--- src/rtl/multicycle_control_fsm.sv ---
// Multicycle control sequencer for the ARM-subset core: decodes the latched
// instruction, tracks NZCV, and steps a Moore FSM that drives the datapath controls.
module multicycle_control_fsm #(
    parameter logic [3:0] RESET_STATE = 4'd0
) (
    input  logic       clk,
    input  logic       rst_n,
    input  logic [3:0] cond,
    input  logic [1:0] op,
    input  logic [5:0] funct,
    input  logic [3:0] rd,
    input  logic [3:0] alu_flags,
    output logic       pc_write,
    output logic       adr_src,
    output logic       mem_write,
    output logic       ir_write,
    output logic       reg_write,
    output logic       alu_src_a,
    output logic [1:0] alu_src_b,
    output logic [1:0] result_src,
    output logic [3:0] alu_control,
    output logic [3:0] state,
    output logic       instr_done
);

    typedef enum logic [3:0] {
        S_FETCH    = 4'd0,
        S_DECODE   = 4'd1,
        S_MEMADR   = 4'd2,
        S_MEMREAD  = 4'd3,
        S_MEMWB    = 4'd4,
        S_MEMWRITE = 4'd5,
        S_EXECR    = 4'd6,
        S_EXECI    = 4'd7,
        S_ALUWB    = 4'd8,
        S_BRANCH   = 4'd9
    } state_t;

    state_t     r_state;
    state_t     w_next;
    logic [3:0] r_nzcv;

    logic [3:0] w_cmd;
    logic       w_i_bit;
    logic       w_s_bit;
    logic       w_is_cmp;
    logic       w_rd_pc;
    logic [3:0] w_cmd_alu;
    logic       w_cmd_valid;
    logic       w_cmd_logic;
    logic       w_cond_ex;
    logic       w_flag_load;
    logic       w_n, w_z, w_c, w_v;

    logic       w_pc_write;
    logic       w_adr_src;
    logic       w_mem_write;
    logic       w_ir_write;
    logic       w_reg_write;
    logic       w_alu_src_a;
    logic [1:0] w_alu_src_b;
    logic [1:0] w_result_src;
    logic [3:0] w_alu_control;
    logic       w_instr_done;

    assign w_i_bit  = funct[5];
    assign w_cmd    = funct[4:1];
    assign w_s_bit  = funct[0];
    assign w_is_cmp = (w_cmd == 4'b1010);
    assign w_rd_pc  = (rd == 4'd15);

    assign {w_n, w_z, w_c, w_v} = r_nzcv;

    // Logical ops only produce meaningful N/Z; C/V must survive them.
    always_comb begin
        w_cmd_alu   = 4'b0000;
        w_cmd_valid = 1'b1;
        w_cmd_logic = 1'b0;
        case (w_cmd)
            4'b0100: w_cmd_alu = 4'b0000;
            4'b0010: w_cmd_alu = 4'b0001;
            4'b1010: w_cmd_alu = 4'b0001;
            4'b0000: begin w_cmd_alu = 4'b0010; w_cmd_logic = 1'b1; end
            4'b1100: begin w_cmd_alu = 4'b0011; w_cmd_logic = 1'b1; end
            4'b0001: begin w_cmd_alu = 4'b0100; w_cmd_logic = 1'b1; end
            4'b1101: begin w_cmd_alu = 4'b0101; w_cmd_logic = 1'b1; end
            default: w_cmd_valid = 1'b0;
        endcase
    end

    always_comb begin
        w_cond_ex = 1'b0;
        case (cond)
            4'b0000: w_cond_ex = w_z;
            4'b0001: w_cond_ex = ~w_z;
            4'b0010: w_cond_ex = w_c;
            4'b0011: w_cond_ex = ~w_c;
            4'b0100: w_cond_ex = w_n;
            4'b0101: w_cond_ex = ~w_n;
            4'b0110: w_cond_ex = w_v;
            4'b0111: w_cond_ex = ~w_v;
            4'b1000: w_cond_ex = w_c & ~w_z;
            4'b1001: w_cond_ex = ~w_c | w_z;
            4'b1010: w_cond_ex = (w_n == w_v);
            4'b1011: w_cond_ex = (w_n != w_v);
            4'b1100: w_cond_ex = ~w_z & (w_n == w_v);
            4'b1101: w_cond_ex = w_z | (w_n != w_v);
            4'b1110: w_cond_ex = 1'b1;
            default: w_cond_ex = 1'b0;
        endcase
    end

    assign w_flag_load = ((r_state == S_EXECR) || (r_state == S_EXECI)) &&
                         (w_s_bit || w_is_cmp);

    always_ff @(posedge clk or negedge rst_n) begin
        if (!rst_n) begin
            r_state <= state_t'(RESET_STATE);
        end else begin
            r_state <= w_next;
        end
    end

    always_ff @(posedge clk or negedge rst_n) begin
        if (!rst_n) begin
            r_nzcv <= 4'b0000;
        end else if (w_flag_load) begin
            r_nzcv[3:2] <= alu_flags[3:2];
            if (!w_cmd_logic) begin
                r_nzcv[1:0] <= alu_flags[1:0];
            end
        end
    end

    always_comb begin
        w_next        = r_state;
        w_pc_write    = 1'b0;
        w_adr_src     = 1'b0;
        w_mem_write   = 1'b0;
        w_ir_write    = 1'b0;
        w_reg_write   = 1'b0;
        w_alu_src_a   = 1'b0;
        w_alu_src_b   = 2'b00;
        w_result_src  = 2'b00;
        w_alu_control = 4'b0000;
        w_instr_done  = 1'b0;
        case (r_state)
            S_FETCH: begin
                w_ir_write   = 1'b1;
                w_alu_src_a  = 1'b1;
                w_alu_src_b  = 2'b10;
                w_result_src = 2'b10;
                w_pc_write   = 1'b1;
                w_next       = S_DECODE;
            end
            S_DECODE: begin
                w_alu_src_a  = 1'b1;
                w_alu_src_b  = 2'b10;
                w_result_src = 2'b10;
                if (!w_cond_ex || op == 2'b11) begin
                    w_instr_done = 1'b1;
                    w_next       = S_FETCH;
                end else begin
                    case (op)
                        2'b00:   w_next = w_i_bit ? S_EXECI : S_EXECR;
                        2'b01:   w_next = S_MEMADR;
                        default: w_next = S_BRANCH;
                    endcase
                end
            end
            S_MEMADR: begin
                w_alu_src_b = 2'b01;
                w_next      = w_s_bit ? S_MEMREAD : S_MEMWRITE;
            end
            S_MEMREAD: begin
                w_adr_src = 1'b1;
                w_next    = S_MEMWB;
            end
            S_MEMWB: begin
                w_result_src = 2'b01;
                w_reg_write  = 1'b1;
                w_pc_write   = w_rd_pc;
                w_instr_done = 1'b1;
                w_next       = S_FETCH;
            end
            S_MEMWRITE: begin
                w_adr_src    = 1'b1;
                w_mem_write  = 1'b1;
                w_instr_done = 1'b1;
                w_next       = S_FETCH;
            end
            S_EXECR, S_EXECI: begin
                w_alu_src_b   = (r_state == S_EXECI) ? 2'b01 : 2'b00;
                w_alu_control = w_cmd_alu;
                if (w_is_cmp) begin
                    w_instr_done = 1'b1;
                    w_next       = S_FETCH;
                end else begin
                    w_next = S_ALUWB;
                end
            end
            S_ALUWB: begin
                w_reg_write  = w_cmd_valid;
                w_pc_write   = w_rd_pc;
                w_instr_done = 1'b1;
                w_next       = S_FETCH;
            end
            S_BRANCH: begin
                w_alu_src_b  = 2'b01;
                w_result_src = 2'b10;
                w_pc_write   = 1'b1;
                w_instr_done = 1'b1;
                w_next       = S_FETCH;
            end
            default: w_next = S_FETCH;
        endcase
    end

    // Reset masks every control combinationally so no enable can pulse while held.
    assign pc_write    = rst_n & w_pc_write;
    assign adr_src     = rst_n & w_adr_src;
    assign mem_write   = rst_n & w_mem_write;
    assign ir_write    = rst_n & w_ir_write;
    assign reg_write   = rst_n & w_reg_write;
    assign alu_src_a   = rst_n & w_alu_src_a;
    assign alu_src_b   = {2{rst_n}} & w_alu_src_b;
    assign result_src  = {2{rst_n}} & w_result_src;
    assign alu_control = {4{rst_n}} & w_alu_control;
    assign instr_done  = rst_n & w_instr_done;
    assign state       = r_state;

endmodule
--- config.mk ---
export PLATFORM = asap7
export DESIGN_NAME = multicycle_control_fsm
export DESIGN_NICKNAME = d
export VERILOG_FILES = /design/src/rtl/multicycle_control_fsm.sv
export SDC_FILE = /design/constraint.sdc
export NUM_CORES = 1
export LEC_CHECK = 0
export ABC_CLOCK_PERIOD_IN_PS = 226
export CORE_MARGIN = 2
export CORE_UTILIZATION = 62
export CORNER = BC
export DETAILED_ROUTE_END_ITERATION = 10
export DONT_BUFFER_PORTS = 1
export PLACE_DENSITY = 0.9
export SKIP_CTS_REPAIR_TIMING = 1
export SYNTH_ARGS = -nofsm -noshare
export SYNTH_HDL_FRONTEND = slang
export SYNTH_SLANG_ARGS = --single-unit
--- constraint.sdc ---
# times in ps, capacitances in fF
create_clock -name clk -period 226 [get_ports clk]
set_input_delay 33.9 -clock clk [delete_from_list [all_inputs] [get_ports clk]]
set_output_delay 33.9 -clock clk [all_outputs]
set_load 10 [all_outputs]
==> impl_metrics.tcl, run 1 <==
set metrics [dict create \
    status "complete, but fails checks" \
    violations "negative setup slack" \
    yosys_warnings 1 \
    ys_top_cells_by_count "INVx1, AND3x1, OA211x2" \
    worstReg2RegStart "r_nzcv[0]$_DFFE_PN0P_" \
    die_h_um 8.71 \
    initial_core_util_pct 68.5 \
    grtUsageTotal_pct 4.97 \
    intPower_w 0.000311 \
    synthTopCellsByArea "DFFASRHQNx1, OA211x2, AND3x1, AND2x2, AND4x1" \
    cts.sinks 8 \
    wl_um 342 \
    synth_async_sr_flop_share_pct 100 \
    power.density_nw_per_um2 37600 \
    seqPwrFrac_pct 18.5 \
    drc 0 \
    synthFlopType "DFFASRHQNx1" \
    port_buffers 0 \
    cp_max_fo 3 \
    combPwrFrac_pct 75.8 \
    dieWidth_um 8.71 \
    layout-drive-gt1-share_pct 46.4 \
    grt_pass1_wl_um 501 \
    drt-initial-drc-count 32 \
    ctsHtreeMaxLevel 1 \
    num_vias 1176 \
    grt_max_degree 20 \
    max_slew_margin_pct 78.6 \
    yosysTopAreaCellShare_pct 22.1 \
    arrival_ps 201 \
    rsz0062_at_grt "yes" \
    maxClockFrequency_ghz 4.25 \
    post-place-ws_ps 13.5 \
    cts_tree "done" \
    hold_ws_ps 3.57 \
    grt_pass1_vias 1104 \
    cap_violations 0 \
    yosys.area.top_type "DFFASRHQNx1" \
    stdcell_count 172 \
    hold_class "in2async" \
    worst_slack_ps -9.32 \
    slew_viol_final 0 \
    seqCellArea_um2 3.03 \
    skew_ps 1.19 \
    design_area_um2 16.8 \
    reg2reg_setup_slack_ps 21 \
    period_needed_ps 235 \
    synth_area_um2 13.7 \
    yosysSeqAreaShare_pct 22.1 \
    viasPerCell 6.84 \
    yosysUniqueCellTypes 34 \
    syn_inst 114 \
    hpwl_um 280 \
    crit_required_ps 192 \
    clock_latency_ps 28 \
    path_class "reg2out" \
    fin_nets 164 \
    crit_family "compound AO/OA/AOI/OAI gates" \
    crit_buf_inv 1 \
    dp.cells 158 \
    crit_slowest_cell "DFFASRHQNx1" \
    power.switching_w 0.000318 \
    endpoint_kind "primary output" \
    ios 41 \
    start_kind "register" \
    core_um2 20.1 \
    rr_endpoint "state[3]$_DFF_PN0_" \
    path_cells "XNOR2x1, OR4x1, OA31x2, OA211x2, AOI21x1, BUFx6f" \
    r2r_cells 9 \
    wl_m3_um 174 \
    clk_pin_slew_ps 11 \
    area_growth_pct 22.0 \
    swShare_pct 50.5 \
    crit_path_max_incr_delay_ps 51 \
    fin_crit_sh_pct 104 \
    gp_congestion 0.543 \
    rows 16 \
    place_area_um2 15.5 \
    cts_buffer_depth 2 \
    m4_length_um 46 \
    worst_ir_drop_vdd_v 0.0121 \
    p_clk_share_pct 5.7 \
    setup_violations 2 \
    grt_overflow 0 \
    syn-mean-instance-area_um2 0.120 \
    dr.pass1.iters 4 \
    wl_per_cell_um 1.99 \
    final.fill_count 96 \
    antenna_cells 0 \
    die_area_um2 75.8 \
    antenna_left 0 \
    final_util_pct 83.5 \
    ys_ff_latch 8 \
    highest_layer "M5" \
    p_leak_nw 10.7 \
    worst_pin_slew_ps 68.4 \
    multiInputGateArea_um2 9.16 \
    hold_violations 0 \
    wl_m2_um 87 \
    yosysMostFrequentCell "INVx1" \
    cts-buffers-inserted 3 \
    cts-root-buf "BUFx2" \
]
==> cell usage in the layout (no fill, tap or decap) <==
master	netlist	routed
BUFx3	0	17
INVx1	12	12
AND3x1	11	11
OA211x2	10	10
AND2x2	8	8
DFFASRHQNx1	8	8
TIEHIx1	1	8
NAND2x1	6	6
AND4x1	6	6
OA21x2	6	6
OAI21x1	5	5
BUFx6f	3	5
AO21x2	4	4
AO21x1	4	4
BUFx2	4	4
AND5x1	3	3
INVx2	2	2
AND4x2	2	2
XNOR2x2	2	2
NOR2x1	2	2
INVx4	1	1
AO31x2	1	1
XNOR2x1	1	1
OR3x1	1	1
NOR3x1	1	1
AOI211x1	1	1
OR4x1	1	1
OA31x2	1	1
AND3x4	1	1
XOR2x1	1	1
XOR2x2	1	1
AO221x1	1	1
AOI221x1	1	1
AOI21x1	1	1
TIELOx1	1	1
==> logic make-up (layout without fill, tap and decap cells) <==
group                  count (synthesis)  after routing  share of synthesized area, %
AND/OR/NAND/NOR                       42             42                          29.9
other                                  2              9                         0.637
AO/OA/AOI/OAI                         35             35                          30.7
buffers and inverters                 22             41                          10.6
flip-flops                             8              8                          22.1
XOR/XNOR                               5              5                          6.05
==> worst max path at each step <==
stage | startpoint | end | slack (ps) | depth (start not counted)
global route | r_nzcv[3]$_DFFE_PN0P_ | instr_done | -15 | 6
finish | r_nzcv[3]$_DFFE_PN0P_ | instr_done | -9 | 6
CTS | r_nzcv[0]$_DFFE_PN0P_ | instr_done | -18 | 6
floorplan | state[3]$_DFF_PN0_ | alu_src_b[0] | 15 | 5
detailed placement | r_nzcv[0]$_DFFE_PN0P_ | instr_done | 14 | 6
global placement | r_nzcv[0]$_DFFE_PN0P_ | instr_done | 17 | 6
==> layer usage <==
layer	GRT usage, %	up-vias
M7	0	-
M6	0	0
M5	2.59	0
M4	3.51	31
M3	11.0	105
M2	7.06	588
M1	-	452
==> layout make-up <==
class	instances	share of cell area, %
clock buffer	3	1.31
inverter	15	4.35
multi-input combinational	82	54.7
sequential	8	18.1
tap	32	5.57
tie	9	2.35
timing repair buffer	23	13.7
==> power groups by stage <==
stage / Combinational [W] / Sequential, W / Clock, W
after CTS: 0.000428 / 0.000127 / 0.0000353
after global placement: 0.000422 / 0.000127 / 0
final: 0.000477 / 0.000116 / 0.0000356
after detailed placement: 0.000427 / 0.000128 / 0
after floorplan: 0.000406 / 0.000107 / 0
after global routing: 0.000490 / 0.000118 / 0.0000379
==> sequential cells by signal, summed over array words and instances, names as in the netlist <==
register	count
state	4
r_nzcv	4
==> metrics by stage <==
stage | power (W) | setup TNS (ps)
6_report | 0.000629 | -9.89
5_1_grt | 0.000646 | -21.8
4_1_cts | 0.000590 | -23.8
3_5_place_dp | 0.000555 | 0
3_3_place_gp | 0.000549 | 0
2_1_floorplan | 0.000513 | 0
(Power assumes the default switching activity.)
==> run 2, diff against run 1 <==
Settings changed: RECOVER_POWER set to 100.
==> impl_metrics.tcl, run 2 (synthesis results as in run 1) <==
set metrics [dict create \
    status "complete, but fails checks" \
    violations "negative setup slack" \
    design_area_um2 16.6 \
    worst_slack_ps -9.30 \
    dieWidth_um 8.71 \
    gp_congestion 0.543 \
    initial_core_util_pct 68.5 \
    wl_um 343 \
    fin_crit_sh_pct 104 \
    hpwl_um 280 \
    dr.pass1.iters 4 \
    dp.cells 158 \
    die_area_um2 75.8 \
    grtUsageTotal_pct 4.97 \
    cts-root-buf "BUFx2" \
    grt_pass1_wl_um 501 \
    max_slew_margin_pct 78.6 \
    period_needed_ps 235 \
    num_vias 1181 \
    fin_nets 164 \
    final.fill_count 101 \
    wl_per_cell_um 1.99 \
    setup_violations 1 \
    core_um2 20.1 \
    power.density_nw_per_um2 37500 \
    viasPerCell 6.87 \
    endpoint_kind "primary output" \
    grt_pass1_vias 1104 \
    hold_ws_ps 3.35 \
    cp_max_fo 3 \
    arrival_ps 201 \
    cap_violations 0 \
    p_leak_nw 10.4 \
    maxClockFrequency_ghz 4.25 \
    clock_latency_ps 28 \
    hold_violations 0 \
    ios 41 \
    ctsHtreeMaxLevel 1 \
    place_area_um2 15.5 \
    die_h_um 8.71 \
    worst_pin_slew_ps 68.4 \
    antenna_left 0 \
    crit_required_ps 192 \
    slew_viol_final 0 \
    area_growth_pct 20.6 \
    final_cell_mix "INVx1, BUFx3, AND3x1" \
    path_class "reg2out" \
    rsz0062_at_grt "yes" \
    stdcell_count 172 \
    clk_pin_slew_ps 11 \
    cts-buffers-inserted 3 \
    rows 16 \
    cts_tree "done" \
    cts.sinks 8 \
    worst_ir_drop_vdd_v 0.0120 \
    port_buffers 0 \
    antenna_cells 0 \
    hold_class "in2async" \
    start_kind "register" \
    grt_overflow 0 \
    drt-initial-drc-count 35 \
    skew_ps 1.16 \
    drc 0 \
    cts_buffer_depth 2 \
    layout-drive-gt1-share_pct 45.0 \
    grt_max_degree 20 \
]
==> run 2: final cells by class <==
type	count	area [µm²]	share of cell area (%)
clock buffers	3	0.219	1.32
inverters	15	0.714	4.31
multi-input cells	82	9.04	54.6
well taps	32	0.933	5.63
flip-flops and latches	8	3.03	18.3
tie cells	9	0.394	2.38
repair buffers	23	2.23	13.5
==> run 2: path summary, 6_finish.rpt <==
| path | start | to | slack, ps | cells past startpoint |
|---|---|---|---|---|
| worst max-delay path | r_nzcv[3]$_DFFE_PN0P_ | instr_done | -9 | 6 |
| worst min-delay path | rst_n | state[0]$_DFF_PN0_ | 3 | 1 |
| worst max register to register | r_nzcv[0]$_DFFE_PN0P_ | state[3]$_DFF_PN0_ | 22 | 9 |
| worst min register to register | r_nzcv[3]$_DFFE_PN0P_ | r_nzcv[3]$_DFFE_PN0P_ | 55 | 2 |
| max in group asynchronous | rst_n | state[3]$_DFF_PN0_ | 211 | 1 |
| min in group clk | alu_flags[1] | r_nzcv[1]$_DFFE_PN0P_ | 7 | 1 |
==> run 2: routing by layer <==
layer | track usage, % | routed length (µm)
M5 | 2.59 | 33
M2 | 7.06 | 87
M7 | 0 | 0
M6 | 0 | 0
M4 | 3.51 | 48
M3 | 11.0 | 173
==> run 2: per-stage QoR <==
stage	utilization [%]	power, W	worst slack, ps	setup TNS, ps
floorplan	-	0.000513	15.5	0
global placement	77.4	0.000549	16.9	0
detailed placement	77.4	0.000555	13.5	0
CTS	78.5	0.000590	-17.9	-23.8
global route	82.6	0.000638	-15.2	-23.0
finish	82.6	0.000622	-9.30	-9.30
==> run 2: power by group <==
group	switching (W)	internal, W
clock	0.0000179	0.0000178
sequential	0.0000303	0.0000851
combinational	0.000267	0.000203
total	0.000316	0.000306
==> run 2: worst max-delay path, stage by stage (launching register included) <==
cell,delay [ps]
DFFASRHQNx1,51
XNOR2x1,23
OR4x1,27
OA31x2,21
OA211x2,23
AOI21x1,11
BUFx6f,17
==> run 3, diff against run 2 <==
Settings changed: ABC_CLOCK_PERIOD_IN_PS 226 to 250, SKIP_CTS_REPAIR_TIMING 1 to unset.
Clock period 226 ps to 250 ps, I/O delays scaled along.
==> impl_metrics.tcl, run 3 (synthesis results as in run 1) <==
set metrics [dict create \
    cts-buffers-inserted 3 \
    rows 16 \
    cp.depth 6 \
    initial_core_util_pct 68.5 \
    drc 0 \
    fin_crit_sh_pct 97.9 \
    setup_violations 0 \
    hpwl_um 273 \
    viasPerCell 7.11 \
    slew_viol_final 0 \
    worst_pin_slew_ps 71.9 \
    dieWidth_um 8.71 \
    worstSetupEndpoint "instr_done" \
    cts_tree "done" \
    grt_pass1_wl_um 514 \
    cap_violations 0 \
    worst_ir_drop_vdd_v 0.0102 \
    p_leak_nw 8.77 \
    cts-root-buf "BUFx2" \
    crit_slowest_cell "DFFASRHQNx1" \
    final_cell_mix "INVx1, AND3x1, OA211x2" \
    startpoint "r_nzcv[3]$_DFFE_PN0P_" \
    clk_pin_slew_ps 11 \
    antenna_left 0 \
    wl_m2_um 91 \
    r2r_cells 5 \
    area_growth_pct 11.0 \
    wl_m3_um 167 \
    die_area_um2 75.8 \
    period_needed_ps 245 \
    core_um2 20.1 \
    crit_path_max_incr_delay_ps 52 \
    ctsHtreeMaxLevel 1 \
    worstReg2RegStart "state[3]$_DFF_PN0_" \
    grt_overflow 0 \
    crit_required_ps 213 \
    port_buffers 0 \
    die_h_um 8.71 \
    fin_nets 151 \
    grtUsageTotal_pct 5.15 \
    hold_class "in2async" \
    layout-drive-gt1-share_pct 39.4 \
    antenna_cells 0 \
    reg2reg_setup_slack_ps 67 \
    cp_max_fo 5 \
    wl_per_cell_um 2.05 \
    grt_pass1_vias 1084 \
    status "complete, no violations" \
    grt_max_degree 13 \
    endpoint_kind "primary output" \
    power.density_nw_per_um2 34400 \
    clock_latency_ps 28 \
    arrival_ps 207 \
    rr_endpoint "state[0]$_DFF_PN0_" \
    crit_buf_inv 1 \
    wl_um 326 \
    maxClockFrequency_ghz 4.08 \
    skew_ps 1.43 \
    cts.sinks 8 \
    start_kind "register" \
    num_vias 1130 \
    m4_length_um 37 \
    path_class "reg2out" \
    path_cells "XNOR2x1, OR4x1, OA31x2, OA211x2, AOI21x1, BUFx6f" \
    gp_congestion 0.523 \
    hold_violations 0 \
    drt-initial-drc-count 37 \
    setup_tns_ps 0 \
    max_slew_margin_pct 77.5 \
    rsz0062_at_grt "yes" \
    dr.pass1.iters 4 \
    ios 41 \
    cts_buffer_depth 2 \
    cts_resized 0 \
    hold_ws_ps 6.93 \
    crit_family "compound AO/OA/AOI/OAI gates" \
]
run 3: worst min path at each step:
| stage | cells after the start | from | end | slack (ps) |
|---|---|---|---|---|
| floorplan | 0 | rst_n | r_nzcv[0]$_DFFE_PN0P_ | 21 |
| global placement | 0 | rst_n | state[0]$_DFF_PN0_ | 21 |
| detailed placement | 0 | rst_n | state[0]$_DFF_PN0_ | 21 |
| CTS | 1 | rst_n | state[1]$_DFF_PN0_ | 7 |
| global route | 1 | rst_n | state[0]$_DFF_PN0_ | 7 |
| finish | 1 | rst_n | state[0]$_DFF_PN0_ | 7 |
run 3: area by class of cell:
type | count | area (µm²)
Fill cell | 106 | 4.81
Inverter | 15 | 0.729
Timing Repair Buffer | 10 | 0.919
Sequential cell | 8 | 3.03
Tap cell | 32 | 0.933
Tie cell | 9 | 0.394
Multi-Input combinational cell | 82 | 9.03
Clock buffer | 3 | 0.219
run 3: worst reg2reg max path, stage delays in order, from the launching register on:
cell	delay, ps
DFFASRHQNx1	47
BUFx2	28
AND4x1	37
OA211x2	24
OA211x2	19
AO21x2	15
run 3: where the power goes:
group	total [W]	internal, W	leakage [nW]	switching, W
clock network	0.0000316	0.0000160	0.130	0.0000156
logic	0.000380	0.000154	7.70	0.000226
registers	0.000113	0.0000770	0.939	0.0000364
total	0.000525	0.000247	8.77	0.000278
run 3: repair_timing:
item,CTS,global route
endpoints found under the setup margin,0,2
endpoints found under the hold margin,8,0
setup buffers,0,3
hold buffers,1,0
run 3: metrics by stage:
step                      instances  power [W]  instance area (µm²)  util [%]  setup slack (ps)
after detailed placement        152   0.000484                 14.8      73.9              31.5
after global placement          152   0.000479                 14.8      73.9              33.1
after global routing            159   0.000540                 15.3      76.0             -1.38
final                           159   0.000525                 15.3      76.0              5.14
after floorplan                 121   0.000464                 14.0         -              35.9
after CTS                       156   0.000517                 15.1      75.4             0.272
run 3: routing by layer:
layer	GRT usage, %	vias up	share of wire (%)
M7	0	-	0
M4	3.25	31	11
M1	-	425	-
M6	0	0	0
M2	8.09	582	28
M3	11.3	92	51
M5	2.37	0	9.2
